[src/rtl/uart_pkg.sv]
`default_nettype none
// ============================================================================
// Module      : uart_pkg
// Description : Shared register bit positions, oversample ratios and FSM
//               state encodings for the buffered UART.
// Revision    : 1.0 - initial release
// ============================================================================
package uart_pkg;

    localparam int c_txsta_tx9  = 6;
    localparam int c_txsta_txen = 5;
    localparam int c_txsta_brgh = 2;
    localparam int c_txsta_trmt = 1;
    localparam int c_txsta_tx9d = 0;

    localparam int c_rcsta_spen = 7;
    localparam int c_rcsta_rx9  = 6;
    localparam int c_rcsta_cren = 4;
    localparam int c_rcsta_ferr = 2;
    localparam int c_rcsta_oerr = 1;
    localparam int c_rcsta_rx9d = 0;

    localparam int c_os_hi = 16;
    localparam int c_os_lo = 64;

    typedef enum logic [2:0] {
        TSR_IDLE  = 3'd0,
        TSR_START = 3'd1,
        TSR_DATA  = 3'd2,
        TSR_NINTH = 3'd3,
        TSR_STOP  = 3'd4
    } tsr_state_t;

    typedef enum logic [2:0] {
        RSR_IDLE  = 3'd0,
        RSR_START = 3'd1,
        RSR_DATA  = 3'd2,
        RSR_NINTH = 3'd3,
        RSR_STOP  = 3'd4
    } rsr_state_t;

endpackage
`default_nettype wire

[src/rtl/uart_sync_fifo.sv]
`default_nettype none
// ============================================================================
// Module      : uart_sync_fifo
// Description : Single-clock FIFO with registered occupancy; head is read
//               combinationally. Push into a full FIFO is accepted only
//               when a pop happens on the same edge.
// Revision    : 1.0 - initial release
// ============================================================================
module uart_sync_fifo #(
    parameter int WIDTH = 8,
    parameter int DEPTH = 2
) (
    input  logic             clk,
    input  logic             rst_n,
    input  logic             i_push,
    input  logic [WIDTH-1:0] i_push_data,
    input  logic             i_pop,
    output logic [WIDTH-1:0] o_head,
    output logic             o_full,
    output logic             o_empty
);

    localparam int c_pw = (DEPTH > 1) ? $clog2(DEPTH) : 1;
    localparam int c_cw = $clog2(DEPTH + 1);
    localparam logic [c_pw-1:0] c_last = c_pw'(DEPTH - 1);
    localparam logic [c_cw-1:0] c_full = c_cw'(DEPTH);

    logic [WIDTH-1:0] r_mem [DEPTH];
    logic [c_pw-1:0]  r_wr_ptr;
    logic [c_pw-1:0]  r_rd_ptr;
    logic [c_cw-1:0]  r_count;
    logic             w_do_push;
    logic             w_do_pop;

    assign o_full    = (r_count == c_full);
    assign o_empty   = (r_count == '0);
    assign o_head    = r_mem[r_rd_ptr];
    assign w_do_pop  = i_pop & ~o_empty;
    assign w_do_push = i_push & (~o_full | w_do_pop);

    always_ff @(posedge clk) begin
        if (w_do_push) begin
            r_mem[r_wr_ptr] <= i_push_data;
        end
    end

    always_ff @(posedge clk or negedge rst_n) begin
        if (!rst_n) begin
            r_wr_ptr <= '0;
            r_rd_ptr <= '0;
            r_count  <= '0;
        end else begin
            if (w_do_push) begin
                r_wr_ptr <= (r_wr_ptr == c_last) ? '0 : r_wr_ptr + 1'b1;
            end
            if (w_do_pop) begin
                r_rd_ptr <= (r_rd_ptr == c_last) ? '0 : r_rd_ptr + 1'b1;
            end
            if (w_do_push && !w_do_pop) begin
                r_count <= r_count + 1'b1;
            end else if (w_do_pop && !w_do_push) begin
                r_count <= r_count - 1'b1;
            end
        end
    end

endmodule
`default_nettype wire

[src/rtl/uart_fifo.sv]
`default_nettype none
// ============================================================================
// Module      : uart_fifo
// Description : PIC-style SFR-mapped UART with TX/RX FIFOs, 9-bit frames,
//               8/16-bit baud divisor and majority-vote receive sampling.
// Revision    : 1.0 - initial release
// ============================================================================
module uart_fifo #(
    parameter int TX_DEPTH  = 1,
    parameter int RX_DEPTH  = 2,
    parameter int BRG_WIDTH = 8
) (
    input  logic       clk,
    input  logic       rst_n,
    output logic       UART_TXD,
    input  logic       UART_RXD,
    input  logic [7:0] reg_data_in,
    input  logic       txsta_reg_wr_en,
    output logic [7:0] txsta_reg_out,
    input  logic       rcsta_reg_wr_en,
    output logic [7:0] rcsta_reg_out,
    input  logic       spbrg_reg_wr_en,
    output logic [7:0] spbrg_reg_out,
    input  logic       spbrgh_reg_wr_en,
    output logic [7:0] spbrgh_reg_out,
    input  logic       txreg_reg_wr_en,
    output logic [7:0] txreg_reg_out,
    input  logic       rcreg_reg_rd_en,
    output logic [7:0] rcreg_reg_out,
    output logic       txif_set_en,
    output logic       rxif_set_en
);

    import uart_pkg::*;

    logic r_tx9, r_txen, r_brgh, r_tx9d;
    logic r_spen, r_rx9, r_cren, r_oerr;
    logic [7:0] r_spbrg, r_txreg, w_spbrgh;
    logic [BRG_WIDTH-1:0] w_divisor, r_brg_cnt;
    logic w_tick;
    logic [5:0] w_os_last, w_half;

    // ---------------- baud generator ----------------
    if (BRG_WIDTH == 16) begin : g_brg16
        logic [7:0] r_spbrgh;
        always_ff @(posedge clk or negedge rst_n) begin
            if (!rst_n) begin
                r_spbrgh <= '0;
            end else if (spbrgh_reg_wr_en) begin
                r_spbrgh <= reg_data_in;
            end
        end
        assign w_spbrgh  = r_spbrgh;
        assign w_divisor = {r_spbrgh, r_spbrg};
    end else begin : g_brg8
        logic w_unused_brgh;
        assign w_unused_brgh = spbrgh_reg_wr_en;
        assign w_spbrgh      = '0;
        assign w_divisor     = r_spbrg;
    end

    assign w_tick    = (r_brg_cnt >= w_divisor);
    assign w_os_last = r_brgh ? 6'(c_os_hi - 1) : 6'(c_os_lo - 1);
    assign w_half    = r_brgh ? 6'(c_os_hi / 2) : 6'(c_os_lo / 2);

    always_ff @(posedge clk or negedge rst_n) begin
        if (!rst_n) begin
            r_brg_cnt <= '0;
        end else begin
            r_brg_cnt <= w_tick ? '0 : r_brg_cnt + 1'b1;
        end
    end

    // ---------------- control registers ----------------
    logic w_rx_push, w_rxf_full, w_rxf_empty;

    always_ff @(posedge clk or negedge rst_n) begin
        if (!rst_n) begin
            {r_tx9, r_txen, r_brgh, r_tx9d} <= '0;
            {r_spen, r_rx9, r_cren, r_oerr} <= '0;
            r_spbrg <= '0;
            r_txreg <= '0;
        end else begin
            if (txsta_reg_wr_en) begin
                r_tx9  <= reg_data_in[c_txsta_tx9];
                r_txen <= reg_data_in[c_txsta_txen];
                r_brgh <= reg_data_in[c_txsta_brgh];
                r_tx9d <= reg_data_in[c_txsta_tx9d];
            end
            if (spbrg_reg_wr_en) r_spbrg <= reg_data_in;
            if (txreg_reg_wr_en) r_txreg <= reg_data_in;
            if (w_rx_push && w_rxf_full && !rcreg_reg_rd_en) r_oerr <= 1'b1;
            if (rcsta_reg_wr_en) begin
                r_spen <= reg_data_in[c_rcsta_spen];
                r_rx9  <= reg_data_in[c_rcsta_rx9];
                r_cren <= reg_data_in[c_rcsta_cren];
                if (!reg_data_in[c_rcsta_cren]) r_oerr <= 1'b0;
            end
        end
    end

    // ---------------- transmit path ----------------
    tsr_state_t r_tsr_state, w_tsr_next;
    logic [5:0] r_tx_sub;
    logic [8:0] r_tx_shift, w_txf_head;
    logic [2:0] r_tx_bitcnt;
    logic       r_tx_begun, r_txd, w_tx_en, w_tx_pop, w_bit_edge, w_txf_full, w_txf_empty;

    assign w_tx_en    = r_txen & r_spen;
    assign w_bit_edge = w_tick & (r_tx_sub >= w_os_last);

    uart_sync_fifo #(.WIDTH(9), .DEPTH(TX_DEPTH)) u_tx_fifo (
        .clk        (clk),
        .rst_n      (rst_n),
        .i_push     (txreg_reg_wr_en),
        .i_push_data({r_tx9d, reg_data_in}),
        .i_pop      (w_tx_pop),
        .o_head     (w_txf_head),
        .o_full     (w_txf_full),
        .o_empty    (w_txf_empty)
    );

    always_ff @(posedge clk or negedge rst_n) begin
        if (!rst_n) begin
            r_tx_sub <= '0;
        end else if (w_tick) begin
            r_tx_sub <= (r_tx_sub >= w_os_last) ? '0 : r_tx_sub + 1'b1;
        end
    end

    always_comb begin
        w_tsr_next = r_tsr_state;
        w_tx_pop   = 1'b0;
        case (r_tsr_state)
            TSR_IDLE:  if (w_tx_en && !w_txf_empty) begin
                           w_tx_pop   = 1'b1;
                           w_tsr_next = TSR_START;
                       end
            TSR_START: if (w_bit_edge && r_tx_begun) w_tsr_next = TSR_DATA;
            TSR_DATA:  if (w_bit_edge && r_tx_bitcnt == 3'd7)
                           w_tsr_next = r_tx9 ? TSR_NINTH : TSR_STOP;
            TSR_NINTH: if (w_bit_edge) w_tsr_next = TSR_STOP;
            TSR_STOP:  if (w_bit_edge) w_tsr_next = TSR_IDLE;
            default:   w_tsr_next = TSR_IDLE;
        endcase
        if (!w_tx_en) begin
            w_tsr_next = TSR_IDLE;
            w_tx_pop   = 1'b0;
        end
    end

    always_ff @(posedge clk or negedge rst_n) begin
        if (!rst_n) r_tsr_state <= TSR_IDLE;
        else        r_tsr_state <= w_tsr_next;
    end

    // START spends the wait for the first boundary with the line still high.
    always_ff @(posedge clk or negedge rst_n) begin
        if (!rst_n) begin
            r_txd       <= 1'b1;
            r_tx_begun  <= 1'b0;
            r_tx_shift  <= '0;
            r_tx_bitcnt <= '0;
        end else if (!w_tx_en) begin
            r_txd      <= 1'b1;
            r_tx_begun <= 1'b0;
        end else begin
            case (r_tsr_state)
                TSR_IDLE: if (w_tx_pop) begin
                    r_tx_shift  <= w_txf_head;
                    r_tx_begun  <= 1'b0;
                    r_tx_bitcnt <= '0;
                end
                TSR_START: if (w_bit_edge) begin
                    if (!r_tx_begun) begin
                        r_txd      <= 1'b0;
                        r_tx_begun <= 1'b1;
                    end else begin
                        r_txd      <= r_tx_shift[0];
                        r_tx_shift <= r_tx_shift >> 1;
                    end
                end
                TSR_DATA: if (w_bit_edge) begin
                    if (r_tx_bitcnt == 3'd7) begin
                        r_txd <= r_tx9 ? r_tx_shift[0] : 1'b1;
                    end else begin
                        r_txd      <= r_tx_shift[0];
                        r_tx_shift <= r_tx_shift >> 1;
                    end
                    r_tx_bitcnt <= r_tx_bitcnt + 1'b1;
                end
                TSR_NINTH: if (w_bit_edge) r_txd <= 1'b1;
                default: ;
            endcase
        end
    end

    // ---------------- receive path ----------------
    rsr_state_t r_rsr_state, w_rsr_next;
    logic       r_rxd_meta, r_rxd_sync, r_rxd_prev;
    logic [5:0] r_rx_sub;
    logic [1:0] r_rx_votes;
    logic [2:0] r_rx_bitcnt;
    logic [7:0] r_rx_shift;
    logic       r_rx_bit9, w_rx_en, w_rx_fall, w_rx_samp, w_rx_decide, w_rx_bit;
    logic [9:0] w_rx_push_data, w_rxf_head;

    assign w_rx_en     = r_spen & r_cren & ~r_oerr;
    assign w_rx_fall   = r_rxd_prev & ~r_rxd_sync;
    assign w_rx_samp   = w_tick & ((r_rx_sub == w_half - 6'd1) || (r_rx_sub == w_half) ||
                                   (r_rx_sub == w_half + 6'd1));
    assign w_rx_decide = w_tick & (r_rx_sub == w_half + 6'd1);
    // Two earlier votes are in r_rx_votes; the third is the current sample.
    assign w_rx_bit    = (r_rx_votes == 2'd2) | ((r_rx_votes == 2'd1) & r_rxd_sync);
    assign w_rx_push_data = {~w_rx_bit, r_rx9 & r_rx_bit9, r_rx_shift};

    always_ff @(posedge clk or negedge rst_n) begin
        if (!rst_n) begin
            r_rxd_meta <= 1'b1;
            r_rxd_sync <= 1'b1;
            r_rxd_prev <= 1'b1;
        end else begin
            r_rxd_meta <= UART_RXD;
            r_rxd_sync <= r_rxd_meta;
            r_rxd_prev <= r_rxd_sync;
        end
    end

    always_comb begin
        w_rsr_next = r_rsr_state;
        w_rx_push  = 1'b0;
        case (r_rsr_state)
            RSR_IDLE:  if (w_rx_fall) w_rsr_next = RSR_START;
            RSR_START: if (w_rx_decide) w_rsr_next = w_rx_bit ? RSR_IDLE : RSR_DATA;
            RSR_DATA:  if (w_rx_decide && r_rx_bitcnt == 3'd7)
                           w_rsr_next = r_rx9 ? RSR_NINTH : RSR_STOP;
            RSR_NINTH: if (w_rx_decide) w_rsr_next = RSR_STOP;
            RSR_STOP:  if (w_rx_decide) begin
                           w_rsr_next = RSR_IDLE;
                           w_rx_push  = 1'b1;
                       end
            default:   w_rsr_next = RSR_IDLE;
        endcase
        if (!w_rx_en) begin
            w_rsr_next = RSR_IDLE;
            w_rx_push  = 1'b0;
        end
    end

    always_ff @(posedge clk or negedge rst_n) begin
        if (!rst_n) r_rsr_state <= RSR_IDLE;
        else        r_rsr_state <= w_rsr_next;
    end

    always_ff @(posedge clk or negedge rst_n) begin
        if (!rst_n) begin
            r_rx_sub    <= '0;
            r_rx_votes  <= '0;
            r_rx_bitcnt <= '0;
            r_rx_shift  <= '0;
            r_rx_bit9   <= 1'b0;
        end else if (r_rsr_state == RSR_IDLE) begin
            r_rx_sub    <= '0;
            r_rx_votes  <= '0;
            r_rx_bitcnt <= '0;
        end else if (w_tick) begin
            r_rx_sub <= (r_rx_sub >= w_os_last) ? '0 : r_rx_sub + 1'b1;
            if (w_rx_decide)                 r_rx_votes <= '0;
            else if (w_rx_samp && r_rxd_sync) r_rx_votes <= r_rx_votes + 2'd1;
            if (w_rx_decide && r_rsr_state == RSR_DATA) begin
                r_rx_shift  <= {w_rx_bit, r_rx_shift[7:1]};
                r_rx_bitcnt <= r_rx_bitcnt + 1'b1;
            end
            if (w_rx_decide && r_rsr_state == RSR_NINTH) r_rx_bit9 <= w_rx_bit;
        end
    end

    uart_sync_fifo #(.WIDTH(10), .DEPTH(RX_DEPTH)) u_rx_fifo (
        .clk        (clk),
        .rst_n      (rst_n),
        .i_push     (w_rx_push),
        .i_push_data(w_rx_push_data),
        .i_pop      (rcreg_reg_rd_en),
        .o_head     (w_rxf_head),
        .o_full     (w_rxf_full),
        .o_empty    (w_rxf_empty)
    );

    // Head view is registered so a pop shows up one edge after it is taken.
    logic [7:0] r_rx_head;
    logic       r_rx_ferr, r_rx_9d, r_rxif;

    always_ff @(posedge clk or negedge rst_n) begin
        if (!rst_n) begin
            r_rx_head <= '0;
            r_rx_ferr <= 1'b0;
            r_rx_9d   <= 1'b0;
            r_rxif    <= 1'b0;
        end else begin
            r_rx_head <= w_rxf_empty ? 8'h00 : w_rxf_head[7:0];
            r_rx_9d   <= ~w_rxf_empty & w_rxf_head[8];
            r_rx_ferr <= ~w_rxf_empty & w_rxf_head[9];
            r_rxif    <= ~w_rxf_empty;
        end
    end

    // ---------------- register read-back ----------------
    always_comb begin
        txsta_reg_out               = '0;
        txsta_reg_out[c_txsta_tx9]  = r_tx9;
        txsta_reg_out[c_txsta_txen] = r_txen;
        txsta_reg_out[c_txsta_brgh] = r_brgh;
        txsta_reg_out[c_txsta_trmt] = (r_tsr_state == TSR_IDLE);
        txsta_reg_out[c_txsta_tx9d] = r_tx9d;
        rcsta_reg_out               = '0;
        rcsta_reg_out[c_rcsta_spen] = r_spen;
        rcsta_reg_out[c_rcsta_rx9]  = r_rx9;
        rcsta_reg_out[c_rcsta_cren] = r_cren;
        rcsta_reg_out[c_rcsta_ferr] = r_rx_ferr;
        rcsta_reg_out[c_rcsta_oerr] = r_oerr;
        rcsta_reg_out[c_rcsta_rx9d] = r_rx_9d;
    end

    assign UART_TXD       = r_txd;
    assign spbrg_reg_out  = r_spbrg;
    assign spbrgh_reg_out = w_spbrgh;
    assign txreg_reg_out  = r_txreg;
    assign rcreg_reg_out  = r_rx_head;
    assign txif_set_en    = ~w_txf_full;
    assign rxif_set_en    = r_rxif;

endmodule
`default_nettype wire

[config.mk]
export PLATFORM = asap7
export DESIGN_NAME = uart_fifo
export DESIGN_NICKNAME = d
export VERILOG_FILES = /design/src/rtl/uart_pkg.sv /design/src/rtl/uart_sync_fifo.sv /design/src/rtl/uart_fifo.sv
export SDC_FILE = /design/constraint.sdc
export NUM_CORES = 1
export LEC_CHECK = 0
export ABC_CLOCK_PERIOD_IN_PS = 270
export BUFFER_PORTS_ARGS = -buffer_cell BUFx3_ASAP7_75t_R
export CAP_MARGIN = 10
export CORE_MARGIN = 0.75
export CORE_UTILIZATION = 40
export CORNER = BC
export DETAILED_ROUTE_END_ITERATION = 10
export SYNTH_ARGS = -nofsm -noshare
export SYNTH_HDL_FRONTEND = slang
export SYNTH_HIERARCHICAL = 1
export SYNTH_MINIMUM_KEEP_SIZE = 0
export SYNTH_SLANG_ARGS = --single-unit
[constraint.sdc]
# times in ps, capacitances in fF
create_clock -name clk -period 270 [get_ports clk]
set_input_delay 13.5 -clock clk [delete_from_list [all_inputs] [get_ports clk]]
set_output_delay 13.5 -clock clk [all_outputs]
set_load 0.5 [all_outputs]
==> metrics.md, run 1 <==
| Metric | Value |
|---|---|
| N_diodes | 0 |
| Fmax | 3.78 GHz |
| Worst-path fanout max | 18 |
| CP max stage delay | 47 ps |
| Num CTS Buffers | 17 |
| Nets | 929 |
| Final Hold Vio Count | 0 |
| Crit path DAT | 312 ps |
| Ys flop type | DFFASRHQNx1 |
| DR pass1 iterations | 4 |
| CTS tree | done |
| Clock latency on the worst-skew pair | 62 ps |
| RSZ-0062 raised after global routing | no |
| Mapped cell area | 95.7 sq um |
| # port buffers | 53 |
| Lkg Pwr | 0.0649 uW |
| Hold Crit Class | input port to flip-flop |
| Maximum clock path buffer count | 2 |
| Hpwl dp | 1190 microns |
| Via Count | 6,401 |
| Area Growth Syn to Fin | 22.1% |
| Max VDD drop | 5.40 mV |
| Worst slew pin tran | 135 ps |
| R2R Setup Slk | 6 ps |
| Post-synthesis sequential area ratio | 47.3% |
| Die height | 17.0 microns |
| Crit end category | flip-flop |
| Power per cell area | 18,200 mW/mm^2 |
| Share of cells above drive strength 1 | 35.9% |
| Total negative setup slack | 0 ps |
| Worst EP required | 317 ps |
| Drt drc | 0 |
| Post-synth ARST share | 77.0% |
| Distinct cell type count after synthesis | 42 |
| Worst-path clk slew | 13 ps |
| Number of cells on the critical path | 9 |
| Final wirelength | 1730 microns |
| CP max stage cell | DFFASRHQNx1 |
| Total core area | 238 sq um |
| Post-CTS Repair Setup Buffers | 0 |
| Buf/Inv on CP | 2 |
| CTS H-tree depth | 4 |
| Die area | 288 sq um |
| Vias in the first global route | 5,869 |
| # setup viols final | 0 |
| 1st-iter DRT viols | 110 |
| Total GRT Usage | 7.58% |
| Post-route ant nets | 0 |
| Critical-path cell list | XOR2x1, OR4x1, AO221x1, BUFx3, AO21x1, AO221x1, BUFx6f, NAND2x1, OA21x2 |
| Clk sinks | 126 |
| First-pass GRT wire length | 2790 microns |
| Routed length per placed instance | 1.66 microns |
| #FFs+latches synth | 126 |
| Syn Area/Cell | 0.138 sq um |
| IO Count | 68 |
| Cells after synthesis | 695 |
| Fin. max-slew vios | 0 |
| Worst setup path class | flip-flop to flip-flop |
| Starting Density | 40.3% |
| Most frequent cells in the layout | DFFASRHQNx1, TIEHIx1, INVx1 |
| Grt ovf | 0 |
| Clk_skew | 4.22 ps |
| Yosys warns | 34 |
| Hold slack final | 3.12 ps |
| R2R cell count | 9 |
| CTS root buffer | BUFx4 |
| Type of origin of the critical path | flip-flop |
| Final period utilization | 98.0% |
| Row count | 57 |
| Die width | 17.0 microns |
| Vias/cell | 6.16 |
| Max-slew headroom | 57.8% |
| Pin count of the biggest net entering global routing | 39 |
| Max Cap Viol | 0 |
| Hold Path Stages | 6 |
| Run status | complete, no violations |
| Critical path's top delay family | compound AO/OA/AOI/OAI gates |
| RePlAce Congestion | 0.557 |
| Period minus WS final | 264 ps |
| CP most frequent cell | AO221x1 |
## sequential cells by signal, summed over array words and instances, names as in the netlist, 6 cells and up
signal           flops
r_tx_shift           9
r_rx_sub             6
u_tx_fifo/r_mem      9
spbrg_reg_out        8
r_brg_cnt            8
rcreg_reg_out        8
r_rx_shift           8
r_tx_sub             6
u_rx_fifo/r_mem     20
txreg_reg_out        8
## cell families (layout without fill, tap and decap cells)
kind of cell / after synthesis / count (layout) / synth area share, %
simple gates: 203 / 203 / 19.2
flops: 126 / 126 / 47.3
compound gates: 190 / 190 / 20.7
xor+xnor: 12 / 12 / 2.03
buf+inv: 160 / 284 / 10.6
other cells: 4 / 110 / 0.183
## metal layers
layer  vias to the layer above  track usage (%)  routed length, microns
M1                        2584                -                       -
M2                        3501             17.8                     720
M3                         270             15.0                     844
M4                          46             2.51                     125
M5                           0             1.87                      38
M6                           0                0                       0
M7                           -                0                       0
## stage by stage
stage | utilization (%) | cells | total power (uW) | setup slack (ps) | cell area, sq um
floorplan | - | 801 | 1180 | -17.6 | 100
global placement | 44.8 | 947 | 1260 | 10.9 | 106
detailed placement | 44.8 | 947 | 1260 | 10.8 | 106
CTS | 49.1 | 1037 | 2130 | 7.83 | 117
global route | 49.2 | 1039 | 2190 | 0.761 | 117
finish | 49.2 | 1039 | 2120 | 5.50 | 117
## path summary, 6_finish.rpt
check,from,to
max in group asynchronous,rst_n,r_rxd_meta$_DFF_PN1_
min in group asynchronous,rst_n,u_rx_fifo/r_wr_ptr$_DFFE_PN0P_
max reg2reg,r_brg_cnt[5]$_DFF_PN0_,r_tx_shift[2]$_DFFE_PN0P_
min reg2reg,r_rxd_meta$_DFF_PN1_,r_rxd_sync$_DFF_PN1_
min,spbrg_reg_wr_en,spbrg_reg_out[3]$_DFFE_PN0P_
max,r_brg_cnt[5]$_DFF_PN0_,r_tx_shift[2]$_DFFE_PN0P_
## layout make-up
type	instances	area (sq um)
multi-input cells	405	40.3
tie cells	110	4.81
clock inverters	11	1.52
well taps	114	3.32
inverters	102	4.58
fillers	1241	121
repair buffers	150	12.5
clock buffers	21	4.59
flip-flops and latches	126	45.2
## synthesized netlist by cell type (4+ instances only)
cell,count,area share [%]
DFFASRHQNx1,97,38
BUFx6f,13,2.0
AOI21x1,5,0.61
BUFx2,41,3.1
AND2x2,26,2.4
OAI21x1,14,1.7
DFFHQNx1,29,8.8
AND4x1,5,0.53
INVx1,96,4.4
XOR2x2,5,0.84
OR2x2,6,0.55
NOR2x1,40,3.7
AO32x1,6,0.73
INVx2,4,0.24
OR4x1,6,0.64
OA21x2,52,5.5
AO21x2,20,2.1
NAND2x1,53,4.8
AO21x1,63,5.8
AND3x1,37,3.4
OA211x2,17,2.1
OR3x1,19,1.7
XNOR2x2,6,1.0
OA22x2,4,0.61
## what timing repair did
item	in CTS	in global routing
hold endpoints to repair	66	2
hold buffers	58	2
gates resized for setup	0	0
## report_power, final
| part | switching (uW) | internal, uW |
|---|---|---|
| clock network | 340 | 512 |
| logic | 230 | 276 |
| registers | 77.1 | 689 |
## tightest hold or removal path, stage by stage
cell and delay (ps):
BUFx2 10, BUFx2 11, BUFx3 12, NOR2x1 6, AO21x1 12, BUFx2 12
Note: power is estimated with default switching activity, not from simulation.
==> run 2, diff against run 1 <==
--- a/config.mk
+++ b/config.mk
@@ -5,13 +5,14 @@
 export SDC_FILE = /design/constraint.sdc
 export NUM_CORES = 1
 export LEC_CHECK = 0
-export ABC_CLOCK_PERIOD_IN_PS = 270
+export ABC_CLOCK_PERIOD_IN_PS = 300
 export BUFFER_PORTS_ARGS = -buffer_cell BUFx3_ASAP7_75t_R
 export CAP_MARGIN = 10
 export CORE_MARGIN = 0.75
 export CORE_UTILIZATION = 40
 export CORNER = BC
 export DETAILED_ROUTE_END_ITERATION = 10
+export RECOVER_POWER = 100
 export SYNTH_ARGS = -nofsm -noshare
 export SYNTH_HDL_FRONTEND = slang
 export SYNTH_HIERARCHICAL = 1
==> constraint.sdc (replaced) <==
# times in ps, capacitances in fF
create_clock -name clk -period 300 [get_ports clk]
set_input_delay 15 -clock clk [delete_from_list [all_inputs] [get_ports clk]]
set_output_delay 15 -clock clk [all_outputs]
set_load 0.5 [all_outputs]
==> metrics.md, run 2 (synthesized netlist as in run 1, its figures left out) <==
| Metric | Value |
|---|---|
| # port buffers | 53 (unchanged) |
| Worst setup path class | flip-flop to flip-flop |
| FF-to-FF End | r_tx_shift[8]$_DFFE_PN0P_ |
| Type of origin of the critical path | flip-flop |
| RR Startpoint | spbrg_reg_out[5]$_DFFE_PN0P_ |
| Via Count | 6,391 (-0.16%) |
| Hold Crit Class | input port to flip-flop |
| Final Hold Vio Count | 0 (unchanged) |
| Die height | 17.0 microns (unchanged) |
| Vias/cell | 6.26 (+1.6%) |
| Routed length per placed instance | 1.71 microns (+2.7%) |
| Total core area | 238 sq um (unchanged) |
| CTS tree | done |
| CTS root buffer | BUFx4 |
| Crit path DAT | 328 ps (+17 ps) |
| Period minus WS final | 281 ps (+16.9 ps) |
| Fill cell count | 1,277 (+2.9%) |
| Post_cts resized | 0 (unchanged) |
| Starting Density | 40.3% (unchanged) |
| Run status | complete, no violations |
| CTS H-tree depth | 4 (unchanged) |
| Clk sinks | 126 (unchanged) |
| Final wirelength | 1740 microns (+0.93%) |
| Length of routed wiring on M2 | 718 microns (-0.28%) |
| Hpwl dp | 1160 microns (-2.5%) |
| Row count | 57 (unchanged) |
| IO Count | 68 (unchanged) |
| Largest Register | u_rx_fifo/r_mem |
| Grt ovf | 0 (unchanged) |
| Crit end category | flip-flop |
| Die width | 17.0 microns (unchanged) |
| Share of cells above drive strength 1 | 34.3% (-1.6 points) |
| First-pass GRT wire length | 2840 microns (+1.6%) |
| Clk_skew | 4.15 ps (-0.0625 ps) |
| RSZ-0062 raised after global routing | no |
| Worst slew pin tran | 174 ps (+39.5 ps) |
| Commonest non-fill, non-tap cell in the layout | BUFx2 |
| Max Cap Viol | 0 (unchanged) |
| DR pass1 iterations | 4 (unchanged) |
| 1st-iter DRT viols | 219 (+99%) |
| Area Growth Syn to Fin | 19.7% |
| Pin count of the biggest net entering global routing | 51 (+31%) |
| M4 routed WL | 146 microns (+17%) |
| Max reg flops | 20 (unchanged) |
| Nets | 911 (-1.9%) |
| Top Registers | u_rx_fifo/r_mem: 20 flops, r_tx_shift: 9 flops, u_tx_fifo/r_mem: 9 flops |
| Worst-path fanout max | 18 (unchanged) |
| Total negative setup slack | 0 ps (unchanged) |
| Power per cell area | 16,900 mW/mm^2 (-6.9%) |
| Worst EP required | 347 ps (+30 ps) |
| R2R Setup Slk | 19 ps (+13 ps) |
| Hold endpoint | r_cren$_DFFE_PN0P_ |
| Hold Path Origin | rcsta_reg_wr_en |
| RePlAce Congestion | 0.548 (-1.7%) |
| Most frequent cells in the layout | BUFx2, INVx1, DFFASRHQNx1, TIEHIx1, AO21x1 |
| Lkg Pwr | 0.0611 uW (-5.8%) |
| Maximum clock path buffer count | 2 (unchanged) |
| Max VDD drop | 5.52 mV (+2.4%) |
| Post-Layout Inst Area | 115 sq um (-2.0%) |
| Hold Path Stages | 5 (-1) |
| Fmax | 3.55 GHz (-6.0%) |
| # setup viols final | 0 (unchanged) |
| Fin. max-slew vios | 0 (unchanged) |
| Routed wl M3 | 848 microns (+0.47%) |
| Post-DP Area | 104 sq um (-1.8%) |
| Die area | 288 sq um (unchanged) |
| Vias in the first global route | 5,800 (-1.2%) |
| N_diodes | 0 (unchanged) |
| Post-route ant nets | 0 (unchanged) |
| Worst-path clk slew | 12 ps (about the same) |
| R2R cell count | 11 (+2) |
| Drt drc | 0 (unchanged) |
| Total GRT Usage | 7.73% (+0.16 points) |
| Max-slew headroom | 45.5% (-12 points) |
| Num CTS Buffers | 17 (unchanged) |
| Final period utilization | 93.8% (-4.2 points) |
| Clock latency on the worst-skew pair | 62 ps (about the same) |
[run 2: cell count changes in the layout (fill, tap and decap cells not counted), moves of 2 or more]
cell,previous run,this run
BUFx6f,5,0
INVx1,96,98
BUFx3,85,23
BUFx2,60,109
[run 2: worst max-delay path, cell delays in order, from the launching register on]
cell and delay (ps):
DFFASRHQNx1 47, BUFx2 20, INVx1 13, OAI22x1 11, OA211x2 29, OAI22x1 14
BUFx2 26, AO21x1 23, AO221x1 24, BUFx3 28, AOI21x1 13, AOI21x1 12
[run 2: what timing repair did]
action / in CTS / in global routing
hold endpoints to repair: 89 / 0
hold buffers: 59 / 0
setup buffers: 0 / 0
endpoints found under the setup margin: 0 / 0
[run 2: where the power goes]
| group | total [uW] | switching, uW | internal (uW) |
|---|---|---|---|
| Combinational | 425 | 197 | 228 |
| Sequential | 696 | 76.3 | 620 |
| Clock | 819 | 303 | 516 |
| Total | 1940 | 576 | 1360 |
[run 2: worst max-delay path by stage]
stage          cells past startpoint  slack (ps)                               to                         start
6_report                          11          19        r_tx_shift[8]$_DFFE_PN0P_  spbrg_reg_out[5]$_DFFE_PN0P_
5_1_grt                           11           8        r_rx_shift[2]$_DFFE_PN0P_  spbrg_reg_out[5]$_DFFE_PN0P_
4_1_cts                            9          21  u_rx_fifo/r_mem[0][4]$_DFFE_PP_        r_brg_cnt[6]$_DFF_PN0_
3_5_place_dp                       9          20  u_rx_fifo/r_mem[0][1]$_DFFE_PP_        r_brg_cnt[6]$_DFF_PN0_
3_3_place_gp                       9          21  u_rx_fifo/r_mem[0][1]$_DFFE_PP_        r_brg_cnt[6]$_DFF_PN0_
2_1_floorplan                     12           7  u_rx_fifo/r_mem[1][2]$_DFFE_PP_  spbrg_reg_out[6]$_DFFE_PN0P_
[run 2: layout make-up]
cell class / instances / area [sq um] / share of cell area [%]
clock inverter: 10 / 1.41 / 1.23
inverter: 102 / 4.53 / 3.96
multi-input combinational: 405 / 40.2 / 35.0
tap: 114 / 3.32 / 2.90
sequential: 126 / 45.2 / 39.5
tie: 110 / 4.81 / 4.20
clock buffer: 22 / 5.15 / 4.49
timing repair buffer: 132 / 9.96 / 8.69
[run 2: routing by layer]
metal	part of all wire (%)	global-route usage (%)
M2	41	19.2
M3	49	14.7
M4	8.4	2.41
M5	1.7	1.86
M6	0	0
M7	0	0
[run 2: through the flow]
| step | cells | util (%) | hold slack (ps) | setup slack (ps) | total power [uW] |
|---|---|---|---|---|---|
| final | 1021 | 48.2 | 3.16 | 18.6 | 1940 |
| after global placement | 930 | 44.0 | 15.3 | 21.4 | 1120 |
| after global routing | 1021 | 48.2 | 1.19 | 8.48 | 2000 |
| after detailed placement | 930 | 44.0 | 15.2 | 19.9 | 1120 |
| after floorplan | 801 | - | -10.8 | 7.37 | 1060 |
| after CTS | 1021 | 48.5 | 1.07 | 20.8 | 1960 |
==> run 3, diff against run 2 <==
--- a/config.mk
+++ b/config.mk
@@ -12,6 +12,7 @@
 export CORE_UTILIZATION = 40
 export CORNER = BC
 export DETAILED_ROUTE_END_ITERATION = 10
+export PLACE_DENSITY = 0.69
 export RECOVER_POWER = 100
 export SYNTH_ARGS = -nofsm -noshare
 export SYNTH_HDL_FRONTEND = slang
==> metrics.md, run 3 (synthesized netlist as in run 1, its figures left out) <==
| Metric | Value |
|---|---|
| Run status | complete, no violations |
| Die width | 17.0 microns (unchanged) |
| Period minus WS final | 285 ps (+3.86 ps) |
| FF-to-FF End | u_rx_fifo/r_mem[1][4]$_DFFE_PP_ |
| Worst setup path class | flip-flop to flip-flop |
| Hold Crit Class | input port to flip-flop |
| Die area | 288 sq um (unchanged) |
| Max Cap Viol | 0 (unchanged) |
| Max VDD drop | 6.75 mV (+22%) |
| Clock latency on the worst-skew pair | 63 ps (about the same) |
| Type of origin of the critical path | flip-flop |
| Hold endpoint | r_rx9$_DFFE_PN0P_ |
| Final Hold Vio Count | 0 (unchanged) |
| Total GRT Usage | 7.53% (-0.21 points) |
| Net switching power | 577 uW (+0.22%) |
| First-pass GRT wire length | 2800 microns (-1.5%) |
| Part of the power in registers | 38.6% (+2.7 points) |
| Die height | 17.0 microns (unchanged) |
| Starting Density | 40.3% (unchanged) |
| Clk sinks | 126 (unchanged) |
| Setup ws final | 14.8 ps (-3.86 ps) |
| Nets | 903 (-0.88%) |
| Lkg Pwr | 0.0591 uW (-3.3%) |
| Area Growth Syn to Fin | 17.7% |
| Via Count | 6,529 (+2.2%) |
| Crit path DAT | 342 ps (+14 ps) |
| Logic gate share of total power | 23.1% (+1.2 points) |
| Hpwl dp | 1130 microns (-2.9%) |
| Fmax | 3.51 GHz (-1.4%) |
| Place WS | 20.4 ps (+0.509 ps) |
| CTS tree | done |
| Fin. max-slew vios | 0 (unchanged) |
| Clk_skew | 4.35 ps (+0.200 ps) |
| R2R cell count | 8 (-3) |
| Pint | 1230 uW (-9.5%) |
| Row count | 57 (unchanged) |
| Worst EP required | 357 ps (+10 ps) |
| Hold bufs inserted after CTS | 59 (unchanged) |
| Post_cts resized | 0 (unchanged) |
| Final wirelength | 1700 microns (-2.7%) |
| CTS H-tree depth | 4 (unchanged) |
| Grt ovf | 0 (unchanged) |
| Hold Path Stages | 5 (unchanged) |
| # setup viols final | 0 (unchanged) |
| DR pass1 iterations | 4 (unchanged) |
| Max reg flops | 20 (unchanged) |
| Crit end category | flip-flop |
| Clock power share | 38.3% (-3.9 points) |
| Vias/cell | 6.45 (+3.0%) |
| Commonest non-fill, non-tap cell in the layout | BUFx2 |
| Most frequent cells in the layout | BUFx2, INVx1, DFFASRHQNx1, TIEHIx1, AO21x1 |
| CTS root buffer | BUFx4 |
| 1st-iter DRT viols | 175 (-20%) |
| Total negative setup slack | 0 ps (unchanged) |
| Drt drc | 0 (unchanged) |
| Vias in the first global route | 5,861 (+1.1%) |
| RR Startpoint | spbrg_reg_out[5]$_DFFE_PN0P_ |
| Worst-path clk slew | 13 ps (about the same) |
| Max-slew headroom | 53.0% (+7.6 points) |
| Num CTS Buffers | 17 (unchanged) |
| Top Registers | u_rx_fifo/r_mem: 20 flops, r_tx_shift: 9 flops, u_tx_fifo/r_mem: 9 flops |
| Post-CTS Repair Setup Buffers | 0 (unchanged) |
| # port buffers | 53 (unchanged) |
| Worst slew pin tran | 150 ps (-24.2 ps) |
| Largest Register | u_rx_fifo/r_mem |
| IO Count | 68 (unchanged) |
| RSZ-0062 raised after global routing | no |
| Sw frac | 31.8% (+2.2 points) |
| Worst-path fanout max | 11 (-7) |
| Final period utilization | 95.1% (+1.3 points) |
| Hold Path Origin | rcsta_reg_wr_en |
| Share of cells above drive strength 1 | 33.6% (-0.70 points) |
| Total core area | 238 sq um (unchanged) |
| Routed length per placed instance | 1.68 microns (-1.9%) |
| Maximum clock path buffer count | 2 (unchanged) |
| Power per cell area | 16,100 mW/mm^2 (-5.0%) |
| N_diodes | 0 (unchanged) |
| RePlAce Congestion | 0.547 (-0.13%) |
| Pin count of the biggest net entering global routing | 45 (-12%) |
| Post-route ant nets | 0 (unchanged) |
| Total Power | 1810 uW (-6.6%) |
| R2R Setup Slk | 15 ps (-4 ps) |
-- run 3: changes by cell type in the layout (fill, tap and decap cells not counted), moves of 2 or more --
cell,change
BUFx2,-3
BUFx24,-3
BUFx3,-5
INVx3,+2
INVx5,+2
-- run 3: metrics by stage --
| step | area [sq um] | hold slack, ps | utilization [%] | cells |
|---|---|---|---|---|
| detailed placement | 104 | 15.4 | 43.7 | 922 |
| global placement | 104 | 15.3 | 43.7 | 922 |
| floorplan | 100 | -10.8 | - | 801 |
| finish | 113 | 1.25 | 47.4 | 1013 |
| CTS | 113 | 0.00792 | 47.7 | 1013 |
| global route | 113 | 0.563 | 47.4 | 1013 |
-- run 3: final cells by class --
| type | instances | area [sq um] |
|---|---|---|
| multi-input cells | 405 | 40.1 |
| repair buffers | 124 | 9.30 |
| fillers | 1228 | 125 |
| flip-flops and latches | 126 | 45.2 |
| tie cells | 110 | 4.81 |
| inverters | 102 | 4.55 |
| clock inverters | 13 | 1.49 |
| clock buffers | 19 | 3.83 |
| well taps | 114 | 3.32 |
-- run 3: power groups by stage --
stage	clock network (uW)	registers [uW]	logic, uW
after floorplan	0	699	363
after global placement	0	711	401
after detailed placement	0	710	405
after CTS	700	700	424
after global routing	721	705	440
final	694	700	418
-- run 3: metal layers --
layer | vias up | GRT usage [%] | wire, microns
M4 | 42 | 2.80 | 156
M7 | - | 0 | 0
M2 | 3617 | 17.9 | 674
M6 | 0 | 0 | 0
M5 | 0 | 1.43 | 32
M1 | 2533 | - | -
M3 | 337 | 14.8 | 833
-- run 3: worst max-delay path, cell delays in order, from the launching register on --
cell         delay (ps)
DFFASRHQNx1          56
XOR2x1               23
OR4x1                25
AO221x1              26
NAND2x1              14
AND4x2               41
AND2x2               34
NAND2x1              30
AO21x2               26
-- run 3: how the worst max path moves through the flow --
stage | from | endpoint | depth (start not counted)
after detailed placement | spbrg_reg_out[5]$_DFFE_PN0P_ | u_rx_fifo/r_mem[0][1]$_DFFE_PP_ | 9
after global routing | spbrg_reg_out[5]$_DFFE_PN0P_ | u_rx_fifo/r_wr_ptr$_DFFE_PN0P_ | 8
after CTS | spbrg_reg_out[5]$_DFFE_PN0P_ | u_rx_fifo/r_mem[0][4]$_DFFE_PP_ | 9
final | spbrg_reg_out[5]$_DFFE_PN0P_ | u_rx_fifo/r_mem[1][4]$_DFFE_PP_ | 8
after global placement | spbrg_reg_out[5]$_DFFE_PN0P_ | u_rx_fifo/r_mem[0][0]$_DFFE_PP_ | 9
after floorplan | spbrg_reg_out[6]$_DFFE_PN0P_ | u_rx_fifo/r_mem[1][2]$_DFFE_PP_ | 12
